**src/rtl/vga_pkg.sv**
```systemverilog
// Shared VGA timing defaults, pixel layout and colour-bar table for the scan controller.
package vga_pkg;

  localparam int DEF_H_VIS  = 640;
  localparam int DEF_H_FP   = 16;
  localparam int DEF_H_SYNC = 96;
  localparam int DEF_H_BP   = 48;
  localparam int DEF_V_VIS  = 480;
  localparam int DEF_V_FP   = 10;
  localparam int DEF_V_SYNC = 2;
  localparam int DEF_V_BP   = 33;

  localparam int DEF_H_TOTAL = DEF_H_VIS + DEF_H_FP + DEF_H_SYNC + DEF_H_BP;
  localparam int DEF_V_TOTAL = DEF_V_VIS + DEF_V_FP + DEF_V_SYNC + DEF_V_BP;

  // Pixel word is {B[3:0], G[3:0], R[3:0]}
  typedef logic [11:0] pixel_t;
  localparam int PIX_R = 0;
  localparam int PIX_G = 4;
  localparam int PIX_B = 8;

  localparam int BAR_W = 80;
  localparam pixel_t BAR_COLOURS [0:7] = '{
    12'hfff, 12'hff0, 12'hf0f, 12'hf00, 12'h0ff, 12'h0f0, 12'h00f, 12'h000
  };

  function automatic pixel_t bar_colour(input logic [9:0] h);
    logic [9:0] idx;
    idx = h / 10'(BAR_W);
    return (idx < 10'd8) ? BAR_COLOURS[idx[2:0]] : 12'h000;
  endfunction

endpackage

```
**src/rtl/vga_delay_line.sv**
```systemverilog
// Fixed-depth shift register with asynchronous active-low reset to a per-bit value.
module vga_delay_line #(
  parameter int WIDTH = 1,
  parameter int DEPTH = 1,
  parameter logic [WIDTH-1:0] RST_VAL = '0
) (
  input  logic             clk,
  input  logic             rst_n,
  input  logic [WIDTH-1:0] d,
  output logic [WIDTH-1:0] q
);

  logic [WIDTH-1:0] stage [DEPTH];

  always_ff @(posedge clk or negedge rst_n) begin
    if (!rst_n) begin
      for (int i = 0; i < DEPTH; i++) stage[i] <= RST_VAL;
    end else begin
      stage[0] <= d;
      for (int i = 1; i < DEPTH; i++) stage[i] <= stage[i-1];
    end
  end

  assign q = stage[DEPTH-1];

endmodule

```
**src/rtl/vga_scan_ctrl.sv**
```systemverilog
// VGA raster generator and pixel sink aligned to the page pipeline latency.
// Optional build macro VGA_TEST_PATTERN_EN adds test_en and an eight-bar colour pattern.
module vga_scan_ctrl
  import vga_pkg::*;
#(
  parameter int H_VIS   = DEF_H_VIS,
  parameter int H_FP    = DEF_H_FP,
  parameter int H_SYNC  = DEF_H_SYNC,
  parameter int H_BP    = DEF_H_BP,
  parameter int V_VIS   = DEF_V_VIS,
  parameter int V_FP    = DEF_V_FP,
  parameter int V_SYNC  = DEF_V_SYNC,
  parameter int V_BP    = DEF_V_BP,
  parameter int PIX_LAT = 1
) (
  input  logic        vga_clk,
  input  logic        vga_rst_n,
  output logic [9:0]  x_pos,
  output logic [9:0]  y_pos,
  input  pixel_t      pixel_data,
`ifdef VGA_TEST_PATTERN_EN
  input  logic        test_en,
`endif
  output logic        vblank_tick,
  output logic [3:0]  vga_r,
  output logic [3:0]  vga_g,
  output logic [3:0]  vga_b,
  output logic        vga_hs,
  output logic        vga_vs
);

  localparam int H_TOTAL = H_VIS + H_FP + H_SYNC + H_BP;
  localparam int V_TOTAL = V_VIS + V_FP + V_SYNC + V_BP;

  localparam logic [9:0]  H_LAST  = 10'(H_TOTAL - 1);
  localparam logic [9:0]  V_LAST  = 10'(V_TOTAL - 1);
  localparam logic [9:0]  V_START = 10'(V_VIS);
  // 11-bit bounds so a 1024-wide total cannot alias the sync end to zero
  localparam logic [10:0] H_VIS_E = 11'(H_VIS);
  localparam logic [10:0] HS_BEG  = 11'(H_VIS + H_FP);
  localparam logic [10:0] HS_END  = 11'(H_VIS + H_FP + H_SYNC);
  localparam logic [10:0] V_VIS_E = 11'(V_VIS);
  localparam logic [10:0] VS_BEG  = 11'(V_VIS + V_FP);
  localparam logic [10:0] VS_END  = 11'(V_VIS + V_FP + V_SYNC);

  if (H_TOTAL > 1024 || V_TOTAL > 1024) begin : g_total_chk
    $error("vga_scan_ctrl: H_TOTAL and V_TOTAL must not exceed 1024");
  end
  if (PIX_LAT < 1 || PIX_LAT > 4) begin : g_lat_chk
    $error("vga_scan_ctrl: PIX_LAT must be in 1..4");
  end

  logic [9:0] h_cnt, v_cnt;

  always_ff @(posedge vga_clk or negedge vga_rst_n) begin
    if (!vga_rst_n) begin
      h_cnt <= '0;
      v_cnt <= '0;
    end else if (h_cnt == H_LAST) begin
      h_cnt <= '0;
      v_cnt <= (v_cnt == V_LAST) ? 10'd0 : v_cnt + 10'd1;
    end else begin
      h_cnt <= h_cnt + 10'd1;
    end
  end

  assign x_pos = h_cnt;
  assign y_pos = v_cnt;

  // Stage 0: raster decode straight from the counters
  logic video_on, hs_n, vs_n;
  logic [10:0] h_ext, v_ext;

  always_comb begin
    h_ext    = {1'b0, h_cnt};
    v_ext    = {1'b0, v_cnt};
    video_on = (h_ext < H_VIS_E) && (v_ext < V_VIS_E);
    hs_n     = !((h_ext >= HS_BEG) && (h_ext < HS_END));
    vs_n     = !((v_ext >= VS_BEG) && (v_ext < VS_END));
  end

  // Stages 1..PIX_LAT: hold control back until the page's pixel arrives
  logic video_on_d, hs_n_d, vs_n_d;

  vga_delay_line #(
    .WIDTH   (3),
    .DEPTH   (PIX_LAT),
    .RST_VAL (3'b011)
  ) u_ctrl_dly (
    .clk   (vga_clk),
    .rst_n (vga_rst_n),
    .d     ({video_on, hs_n, vs_n}),
    .q     ({video_on_d, hs_n_d, vs_n_d})
  );

  pixel_t pix_sel;

`ifdef VGA_TEST_PATTERN_EN
  logic [9:0] h_cnt_d;

  vga_delay_line #(
    .WIDTH   (10),
    .DEPTH   (PIX_LAT),
    .RST_VAL (10'd0)
  ) u_hpos_dly (
    .clk   (vga_clk),
    .rst_n (vga_rst_n),
    .d     (h_cnt),
    .q     (h_cnt_d)
  );

  always_comb begin
    pix_sel = pixel_data;
    if (test_en) pix_sel = bar_colour(h_cnt_d);
  end
`else
  always_comb begin
    pix_sel = pixel_data;
  end
`endif

  // Output stage: pins register; blanking forces black regardless of page colour
  always_ff @(posedge vga_clk or negedge vga_rst_n) begin
    if (!vga_rst_n) begin
      vga_r       <= '0;
      vga_g       <= '0;
      vga_b       <= '0;
      vga_hs      <= 1'b1;
      vga_vs      <= 1'b1;
      vblank_tick <= 1'b0;
    end else begin
      vga_hs      <= hs_n_d;
      vga_vs      <= vs_n_d;
      vblank_tick <= (h_cnt == 10'd0) && (v_cnt == V_START);
      if (video_on_d) begin
        vga_r <= pix_sel[PIX_R +: 4];
        vga_g <= pix_sel[PIX_G +: 4];
        vga_b <= pix_sel[PIX_B +: 4];
      end else begin
        vga_r <= '0;
        vga_g <= '0;
        vga_b <= '0;
      end
    end
  end

endmodule

```
**config.mk**
```make
export PLATFORM = ihp-sg13g2
export DESIGN_NAME = vga_scan_ctrl
export DESIGN_NICKNAME = d
export VERILOG_FILES = /design/src/rtl/vga_pkg.sv /design/src/rtl/vga_delay_line.sv /design/src/rtl/vga_scan_ctrl.sv
export SDC_FILE = /design/constraint.sdc
export NUM_CORES = 1
export LEC_CHECK = 0
export ABC_CLOCK_PERIOD_IN_PS = 2200
export BUFFER_PORTS_ARGS = -buffer_cell sg13g2_buf_2
export CORE_AREA = 22 22 97 100
export CTS_BUF_LIST = sg13g2_buf_4
export CTS_CLUSTER_DIAMETER = 100
export DETAILED_ROUTE_END_ITERATION = 16
export DIE_AREA = 0 0 119 122
export PLACE_DENSITY = 0.89
export SETUP_SLACK_MARGIN = 0.05
export SYNTH_ARGS = -nofsm -noshare
export SYNTH_HDL_FRONTEND = slang
export SYNTH_HIERARCHICAL = 1
export SYNTH_SLANG_ARGS = --single-unit
```
**constraint.sdc**
```tcl
create_clock -name vga_clk -period 2.2 [get_ports vga_clk]
set_clock_uncertainty 0.2 [all_clocks]
set_input_delay 0.11 -clock vga_clk [delete_from_list [all_inputs] [get_ports vga_clk]]
set_output_delay 0.11 -clock vga_clk [all_outputs]
set_load 0.01 [all_outputs]
```
==> results by group, run 1 <==
Routing
  – Drt via density: 5.71
  – Total length of routed wires: 6.01 mm
  – Metal3 Wirelength: 2.85 mm
  – Drt wl/cell: 26.3 um
  – Metal4 wire len: 104 um
  – DRT Metal2 WL: 3.05 mm
  – DRC viols: 0
  – Iteration-0 DRC count of the detailed router: 84
  – Drt first pass iters: 4
  – Vias post-DR: 1301
  – Number of routed nets with antenna violations: 0

Die
  – Initial Util: 52.6%
  – Die ar.: 14500 um^2
  – Tap Count: 0
  – # rows: 20
  – Die span in y: 122 um
  – Die W: 119 um
  – IO Count: 49
  – Core Box Area: 5660 um^2

Worst setup path
  – WP data arrival: 1.38 ns
  – Crit. End Element: flip-flop
  – Critical path origin: x_pos[2]$_DFF_PN0_
  – Worst path cell trace: and4_1, nand2_1, nor3_1, nand2_1, xnor2_1
  – Crit path buffers/inverters: 0
  – Critical Path Stages: 5
  – Reg2reg setup slack: 0.72 ns
  – Crit path max-delay family: simple AND/OR/NAND/NOR gates
  – End of the worst register-to-register path: y_pos[1]$_DFFE_PN0P_
  – Slowest stage cell, crit path: nor3_1
  – FF-to-FF Start: x_pos[2]$_DFF_PN0_
  – Crit path kind: reg2reg
  – CP Launch Type: flip-flop
  – Most used cell, CP: nand2_1
  – CP max stage delay: 0.29 ns
  – CP max FO: 6
  – End point of the critical path: y_pos[1]$_DFFE_PN0P_
  – Reg2Reg Depth: 5
  – Worst EP required: 2.10 ns

Global routing
  – Initial antenna violation count: 0
  – Total track usage: 6.08%
  – Total gr overflow: 0
  – First-pass GRT wire length: 9.34 mm
  – Largest net degree at the start of global routing: 9
  – Via count of the first global-routing pass: 1367

Min path
  – Hold Crit Class: reg2reg
  – Worst Hold Path Cells: 2

Placement
  – Port buffer count: 48
  – Pre-CTS setup slack: 0.758 ns
  – Hpwl dp: 4.40 mm
  – Final GP Congestion: 0.561

Yosys
  – Syn_nets: 166
  – Seq/Total Area, Yosys: 62.6%
  – Synthesis warning total: 4
  – Mean Syn Cell Area: 19.6 um^2
  – Top cell type's share of synthesized area: 62.6%
  – Synth top cells by count: dfrbpq_1, and2_1, inv_1, nand2_1, xnor2_1
  – Main flop type after synthesis: dfrbpq_1
  – Cells after Synth: 152
  – Yosys top cell by area: dfrbpq_1
  – Mapped Area: 2980 um^2
  – Flops & latches, synth: 38
  – Post-synth cell types: 27
  – Count leader, synth: dfrbpq_1
  – Leading post-synthesis cells by cell area: dfrbpq_1, xnor2_1, and2_1, nand2_1, o21ai_1

Clocking
  – Num CTS Buffers: 9
  – Reg clk slew, reported paths: 0.04 ns
  – Worst-Skew Late Latency: 0.22 ns
  – CTS root buf: buf_4
  – Post-CTS Resized: 0
  – Clock Path Buffers: 2
  – Clock tree from TritonCTS: done
  – Clock Sinks: 38
  – CTS H-tree lvls: 3

Timing
  – Final min period: 1.48 ns
  – Setup Total Neg Slack: 0 ns
  – Final Cycle Share: 67.1%
  – RSZ-0062 raised after global routing: no
  – Max-fanout violation count: 0
  – Setup violators final: 0
  – Slew HR: 88.7%
  – Peak Freq: 678 MHz
  – Final Hold Fails: 0
  – Worst Max-Slew Pin Slew: 0.284 ns
  – Worst Slack Setup Final: 0.725 ns
  – Pins Over Slew Limit: 0

Finish
  – Final nets: 242
  – Share of cells above drive strength 1: 28.1%
  – Layout area overhead: 26.6%
  – Ant. Diodes: 0

Outcome
  – Run status: finished, final reports clean

Pwr
  – Power Density: 339 nW/um^2
  – Max IR drop VDD: 1.20 mV
  – Static Leakage: 145 nW

Run
  – Max-cap violations: 0
==> placed cells by master, fill, tap and decap left out, drive strengths merged <==
master | netlist | routed
and3 | 1 | 1
or4 | 1 | 1
nor4 | 7 | 7
buf | 4 | 65
a221oi | 1 | 1
or2 | 2 | 2
nand3 | 7 | 7
and4 | 3 | 3
nor3 | 4 | 4
a21oi | 5 | 5
o21ai | 8 | 8
dfrbpq | 38 | 38
nand2 | 12 | 12
nor2 | 9 | 9
nor2b | 1 | 1
xor2 | 3 | 3
nand4 | 5 | 5
dlygate4sd3 | 0 | 13
and2 | 14 | 14
xnor2 | 10 | 10
nand3b | 1 | 1
inv | 16 | 18
==> worst register-to-register path, delay by kind of cell, from the launching register on <==
| family | cells | stage delay, ns |
|---|---|---|
| AND/OR/NAND/NOR | 4 | 0.79 |
| XOR/XNOR | 1 | 0.10 |
| flip-flops | 1 | 0.26 |
==> cells by family after synthesis <==
| kind of cell | after synthesis | share of synthesized area, % |
|---|---|---|
| AO/OA/AOI/OAI | 14 | 4.45 |
| XOR/XNOR | 13 | 6.34 |
| buffers and inverters | 20 | 5.00 |
| flip-flops | 38 | 62.6 |
| AND/OR/NAND/NOR | 67 | 21.6 |
==> power by group <==
group | switching, mW | internal [mW] | total (mW)
Clock | 0.149 | 0.152 | 0.301
Combinational | 0.0199 | 0.0285 | 0.0485
Sequential | 0.00203 | 0.926 | 0.928
==> stage by stage <==
stage / area (um^2) / std cells / power, mW / util (%) / hold WS (ns)
finish: 3770 / 228 / 1.28 / 66.6 / 0.0535
global route: 3770 / 228 / 1.32 / 66.6 / 0.0624
CTS: 3770 / 228 / 1.28 / 66.6 / 0.0538
detailed placement: 3410 / 204 / 0.971 / 60.3 / 0.0377
global placement: 3410 / 204 / 0.970 / 60.3 / 0.0371
floorplan: 2980 / 152 / 0.945 / - / -0.00346
==> area by class of cell <==
| class | instances | area, um^2 |
|---|---|---|
| sequential | 38 | 1860 |
| timing repair buffer | 69 | 706 |
| fill | 259 | 1890 |
| clock inverter | 2 | 10.9 |
| clock buffer | 9 | 131 |
| multi-input combinational | 94 | 965 |
| inverter | 16 | 94.3 |
==> per-layer routing <==
metal / vias up / track usage, % / part of all wire [%]
Metal5: - / 0 / 0
Metal4: 0 / 0 / 1.7
Metal3: 22 / 9.85 / 48
Metal2: 589 / 15.3 / 51
Metal1: 690 / - / -
==> worst min path at each step <==
stage	slack, ns	start	to
floorplan	-0.003	pixel_data[2]	vga_r[2]$_DFF_PN0_
CTS	0.05	u_ctrl_dly/q[0]$_DFF_PN1_	vga_vs$_DFF_PN1_
global placement	0.04	u_ctrl_dly/q[1]$_DFF_PN1_	vga_hs$_DFF_PN1_
finish	0.05	u_ctrl_dly/q[1]$_DFF_PN1_	vga_hs$_DFF_PN1_
detailed placement	0.04	u_ctrl_dly/q[0]$_DFF_PN1_	vga_vs$_DFF_PN1_
global route	0.06	u_ctrl_dly/q[0]$_DFF_PN1_	vga_vs$_DFF_PN1_
==> sequential cells by signal (all words and copies together) (netlist names) <==
name,flops
vga_r,4
x_pos,10
y_pos,10
u_ctrl_dly/q,3
vga_vs,1
vga_hs,1
vblank_tick,1
vga_g,4
vga_b,4
==> what timing repair did <==
item                                   CTS  global route
hold buffers                            13             0
setup endpoints to repair                0             0
setup buffers                            0             0
endpoints found under the hold margin   16             0
(Power assumes the default switching activity.)
==> inputs of run 2 (changes only) <==
--- a/config.mk
+++ b/config.mk
@@ -5,14 +5,14 @@
 export SDC_FILE = /design/constraint.sdc
 export NUM_CORES = 1
 export LEC_CHECK = 0
-export ABC_CLOCK_PERIOD_IN_PS = 2200
+export ABC_CLOCK_PERIOD_IN_PS = 1360
 export BUFFER_PORTS_ARGS = -buffer_cell sg13g2_buf_2
-export CORE_AREA = 22 22 97 100
+export CORE_AREA = 22 22 98 101
 export CTS_BUF_LIST = sg13g2_buf_4
 export CTS_CLUSTER_DIAMETER = 100
 export DETAILED_ROUTE_END_ITERATION = 16
-export DIE_AREA = 0 0 119 122
-export PLACE_DENSITY = 0.89
+export DIE_AREA = 0 0 120 123
+export PLACE_DENSITY = 0.87
 export SETUP_SLACK_MARGIN = 0.05
 export SYNTH_ARGS = -nofsm -noshare
 export SYNTH_HDL_FRONTEND = slang
==> constraint.sdc (replaced) <==
create_clock -name vga_clk -period 1.36 [get_ports vga_clk]
set_clock_uncertainty 0.2 [all_clocks]
set_input_delay 0.068 -clock vga_clk [delete_from_list [all_inputs] [get_ports vga_clk]]
set_output_delay 0.068 -clock vga_clk [all_outputs]
set_load 0.01 [all_outputs]
==> run 2 against run 1 <==
  * Sequential share of layout area shrank 3.2 points
  * Worst setup slack worse by 0.69 ns
  * Critical path depth up 1
==> results by group, run 2 (same netlist as run 1, synthesis figures left out) <==
Outcome
  – Run status: finished, final reports clean

Timing
  – Final Cycle Share: 97.2%
  – Max-fanout violation count: 0
  – Setup violators final: 0
  – Min Hold Slack: 0.0488 ns
  – Worst Slack Setup Final: 0.0386 ns
  – Pins Over Slew Limit: 0
  – RSZ-0062 raised after global routing: yes
  – Worst Max-Slew Pin Slew: 0.213 ns
  – Slew HR: 91.5%
  – Peak Freq: 757 MHz
  – Setup Total Neg Slack: 0 ns
  – Final min period: 1.32 ns
  – Final Hold Fails: 0

Finish
  – Layout filler cell count: 267
  – Final nets: 272
  – Fin area: 4050 um^2
  – Most common cell after layout, fill and taps aside: buf_2
  – Share of cells above drive strength 1: 28.1%
  – Layout area overhead: 36.0%
  – Ant. Diodes: 0
  – Commonest non-fill, non-tap cells in the layout: buf_2, buf_1, dfrbpq_1

Pwr
  – P_int: 1.80 mW
  – Static Leakage: 132 nW
  – Max IR drop VDD: 4.01 mV
  – Sw Pwr: 0.295 mW
  – Power share of the sequential group: 71.5%
  – Logic gate share of total power: 3.8%
  – Clock share of power: 24.6%
  – Sw frac: 14.1%
  – Power Density: 519 nW/um^2

Global routing
  – Total gr overflow: 0
  – Largest net degree at the start of global routing: 9
  – First-pass GRT wire length: 9.50 mm
  – Initial antenna violation count: 0
  – Total track usage: 5.99%
  – Via count of the first global-routing pass: 1381

Worst setup path
  – Worst EP required: 1.27 ns
  – WP data arrival: 1.23 ns
  – CP Launch Type: flip-flop
  – FF-to-FF Start: x_pos[2]$_DFF_PN0_
  – Critical path origin: x_pos[2]$_DFF_PN0_
  – Crit. End Element: flip-flop
  – Crit path kind: reg2reg
  – CP max FO: 4

Die
  – Tap Count: 0
  – IO Count: 49
  – Initial Util: 51.9%
  – Core Box Area: 5730 um^2
  – Die span in y: 123 um
  – Die W: 120 um
  – # rows: 20
  – Die ar.: 14800 um^2

Placement
  – Port buffer count: 48
  – Pre-CTS setup slack: 0.00397 ns
  – Final GP Congestion: 0.537
  – Placed cell area: 3540 um^2
  – Hpwl dp: 4.51 mm

Routing
  – Drt first pass iters: 4
  – Drt wl/cell: 24.1 um
  – Vias post-DR: 1432
  – Drt via density: 5.44
  – Total length of routed wires: 6.33 mm
  – Number of routed nets with antenna violations: 0
  – DRC viols: 0
  – Iteration-0 DRC count of the detailed router: 83

Clocking
  – Clock tree from TritonCTS: done
  – CTS H-tree lvls: 3
  – Clock Sinks: 38
  – Clock Path Buffers: 2
  – CTS root buf: buf_4
  – Worst-Skew Late Latency: 0.22 ns
  – Reg clk slew, reported paths: 0.04 ns
  – Num CTS Buffers: 9

Min path
  – Hold path start: u_ctrl_dly/q[1]$_DFF_PN1_
  – Hold Crit Class: reg2reg

Run
  – Max-cap violations: 0
[run 2: cell type report]
type                    count  area (um^2)  share of cell area, %
clock inverters             7         38.1                  0.941
repair buffers             99          936                   23.1
multi-input cells          94          980                   24.2
clock buffers               9          131                   3.23
inverters                  16         94.3                   2.33
flip-flops and latches     38         1870                   46.2
[run 2: critical path, cell delays in order (launching register included)]
cell	delay, ns
dfrbpq_2	0.20
nand4_1	0.12
buf_2	0.11
or4_1	0.23
nor4_2	0.17
xnor2_1	0.12
nor2_1	0.06
[run 2: metrics by stage]
stage / util (%) / total power, mW / cells
after floorplan: - / 1.53 / 152
after global placement: 61.7 / 1.57 / 221
after detailed placement: 61.7 / 1.57 / 221
after CTS: 68.8 / 2.10 / 252
after global routing: 70.6 / 2.16 / 263
final: 70.6 / 2.10 / 263
[run 2: worst paths after layout]
| check | end | slack (ns) | depth (start not counted) |
|---|---|---|---|
| max in group asynchronous | y_pos[3]$_DFFE_PN0P_ | 0.38 | 4 |
| worst max-delay path | y_pos[9]$_DFFE_PN0P_ | 0.04 | 6 |
| worst max register to register | y_pos[9]$_DFFE_PN0P_ | 0.04 | 6 |
| min in group asynchronous | vga_b[3]$_DFF_PN0_ | 0.24 | 2 |
| worst min-delay path | vga_hs$_DFF_PN1_ | 0.05 | 2 |
| worst min register to register | vga_hs$_DFF_PN1_ | 0.05 | 2 |
[run 2: per-layer routing]
layer / vias to the layer above / GRT usage, % / wire, um
Metal4: 0 / 0 / 111
Metal2: 652 / 15.9 / 3570
Metal3: 25 / 8.82 / 2640
Metal5: - / 0 / 0
Metal1: 755 / - / -
[run 2: what timing repair did]
action,in CTS,in global routing
resized for setup,0,6
setup endpoints to repair,6,10
setup buffers,2,11
pin swaps,2,10
hold buffers,13,0
endpoints found under the hold margin,15,0
[run 2: power groups by stage]
stage                     Clock, mW  Sequential (mW)  Combinational, mW
final                         0.517             1.50             0.0804
after global routing          0.576             1.50             0.0867
after CTS                     0.524             1.50             0.0794
after detailed placement          0             1.52             0.0566
after global placement            0             1.52             0.0554
after floorplan                   0             1.52            0.00698
==> inputs of run 3 (changes only) <==
==> constraint.sdc (replaced) <==
create_clock -name vga_clk -period 1.36 [get_ports vga_clk]
set_clock_uncertainty 0.2 [all_clocks]
set_input_delay 0.272 -clock vga_clk [delete_from_list [all_inputs] [get_ports vga_clk]]
set_output_delay 0.272 -clock vga_clk [all_outputs]
set_load 0.01 [all_outputs]
==> run 3 against run 2 <==
  * Largest cell class unchanged
  * Core utilization decreased by 0.79 points
  * Count of clock-buffer cells in the layout stayed put
  * Cell count down 1.5%
  * Via count fell by 1.8%
  * Critical endpoint unchanged
  * Sequential power hardly changed
  * Fmax is 1.4% higher
  * Routed wire length up 1.1%
  * Power is 0.20% lower
  * Highest routed layer unchanged
  * Critical path depth down 1
  * Worst hold slack worse by 0.0061 ns
==> results by group, run 3 (same netlist as run 1, synthesis figures left out) <==
Die
  – # rows: 20
  – Die W: 120 um
  – Initial Util: 51.9%
  – Tap Count: 0
  – Die ar.: 14800 um^2
  – Core Box Area: 5730 um^2
  – Die span in y: 123 um
  – IO Count: 49

Min path
  – Hold path start: u_ctrl_dly/q[1]$_DFF_PN1_
  – Hold Crit Endpoint: vga_hs$_DFF_PN1_
  – Hold Crit Class: reg2reg
  – Worst Hold Path Cells: 2

Worst setup path
  – CP Launch Type: flip-flop
  – CP max stage delay: 0.27 ns
  – Crit path kind: reg2reg
  – Reg2Reg Depth: 5
  – Worst EP required: 1.28 ns
  – Critical Path Stages: 5
  – Crit path buffers/inverters: 0
  – WP data arrival: 1.22 ns
  – Worst path cell trace: nand4_1, or4_1, nor4_2, xnor2_1, nor2_1
  – End of the worst register-to-register path: y_pos[9]$_DFFE_PN0P_
  – Crit. End Element: flip-flop
  – Reg2reg setup slack: 0.06 ns
  – CP max FO: 4
  – FF-to-FF Start: x_pos[2]$_DFF_PN0_
  – Slowest stage cell, crit path: or4_1
  – Crit path max-delay family: simple AND/OR/NAND/NOR gates

Routing
  – Iteration-0 DRC count of the detailed router: 116
  – Drt first pass iters: 4
  – Drt wl/cell: 24.7 um
  – DRC viols: 0
  – Number of routed nets with antenna violations: 0
  – Vias post-DR: 1406
  – Total length of routed wires: 6.39 mm
  – Drt via density: 5.43

Clocking
  – Num CTS Buffers: 9
  – Reg clk slew, reported paths: 0.04 ns
  – Worst-Skew Late Latency: 0.23 ns
  – CTS H-tree lvls: 3
  – Clock Path Buffers: 2
  – Clock Sinks: 38
  – CTS root buf: buf_4
  – Clock tree from TritonCTS: done

Pwr
  – Tot Pwr: 2.10 mW
  – Power Density: 524 nW/um^2
  – Max IR drop VDD: 2.52 mV
  – Static Leakage: 131 nW

Timing
  – Final min period: 1.30 ns
  – Slew HR: 91.0%
  – Final Hold Fails: 0
  – Peak Freq: 767 MHz
  – Min Hold Slack: 0.0426 ns
  – Max-fanout violation count: 0
  – Setup violators final: 0
  – RSZ-0062 raised after global routing: yes
  – Final Cycle Share: 95.8%
  – Worst Slack Setup Final: 0.0566 ns
  – Pins Over Slew Limit: 0
  – Worst Max-Slew Pin Slew: 0.225 ns

Finish
  – Ant. Diodes: 0
  – Layout filler cell count: 283
  – Commonest non-fill, non-tap cells in the layout: buf_2, dfrbpq_1, buf_1
  – Fin area: 4000 um^2
  – Final nets: 268
  – Layout area overhead: 34.5%
  – Most common cell after layout, fill and taps aside: buf_2
  – Share of cells above drive strength 1: 27.4%
  – Non-Filler Instances: 259

Global routing
  – Total track usage: 5.93%
  – Largest net degree at the start of global routing: 9
  – First-pass GRT wire length: 9.42 mm
  – Total gr overflow: 0
  – Via count of the first global-routing pass: 1353
  – Initial antenna violation count: 0

Run
  – Max-cap violations: 0

Placement
  – Placed cell area: 3540 um^2
  – Hpwl dp: 4.50 mm
  – Pre-CTS setup slack: 0.000734 ns
  – Cells after DPL: 221
  – Port buffer count: 48
  – Final GP Congestion: 0.540

Outcome
  – Run status: finished, final reports clean
## run 3: cell count changes in the layout (fill, tap and decap cells not counted), sizes merged
cell / change
dlygate4sd3: -1
buf: -3
## run 3: area by class of cell
| type | count | area (um^2) | share of cell area [%] |
|---|---|---|---|
| inverter | 16 | 94.3 | 2.36 |
| clock buffer | 9 | 131 | 3.26 |
| sequential | 38 | 1870 | 46.6 |
| multi-input combinational | 94 | 980 | 24.5 |
| timing repair buffer | 95 | 894 | 22.3 |
| clock inverter | 7 | 38.1 | 0.952 |
## run 3: repair_timing
item                                   CTS  global route
setup buffers                            1             9
hold buffers                            10             2
pin swaps                                2             6
endpoints found under the hold margin   10             2
resized for setup                        1             4
gates cloned                             0             0
setup endpoints to repair                4            11
## run 3: worst register-to-register path, stage by stage (launching register included)
cell	delay (ns)
dfrbpq_1	0.21
nand4_1	0.19
or4_1	0.27
nor4_2	0.15
xnor2_1	0.13
nor2_1	0.04
## run 3: stage by stage
stage	util, %	TNS [ns]
2_1_floorplan	-	0
3_3_place_gp	61.7	0
3_5_place_dp	61.7	0
4_1_cts	67.7	0
5_1_grt	69.8	-0.00646
6_report	69.8	0
## run 3: worst max-delay path by stage
stage	endpoint	slack [ns]	from
6_report	y_pos[9]$_DFFE_PN0P_	0.06	x_pos[2]$_DFF_PN0_
5_1_grt	y_pos[8]$_DFFE_PN0P_	-0.004	x_pos[2]$_DFF_PN0_
4_1_cts	y_pos[9]$_DFFE_PN0P_	0.04	x_pos[0]$_DFF_PN0_
3_5_place_dp	y_pos[9]$_DFFE_PN0P_	0.0007	x_pos[3]$_DFF_PN0_
3_3_place_gp	y_pos[8]$_DFFE_PN0P_	0.09	x_pos[3]$_DFF_PN0_
2_1_floorplan	y_pos[9]$_DFFE_PN0P_	0.05	x_pos[2]$_DFF_PN0_
## run 3: routing by layer
metal   routed length, um  GRT usage (%)
Metal2               3720           16.1
Metal3               2590           8.50
Metal4                 81              0
Metal5                  0              0
## run 3: power breakdown
part	switching [mW]	internal, mW
logic	0.0337	0.0459
clock network	0.255	0.258
registers	0.00375	1.50
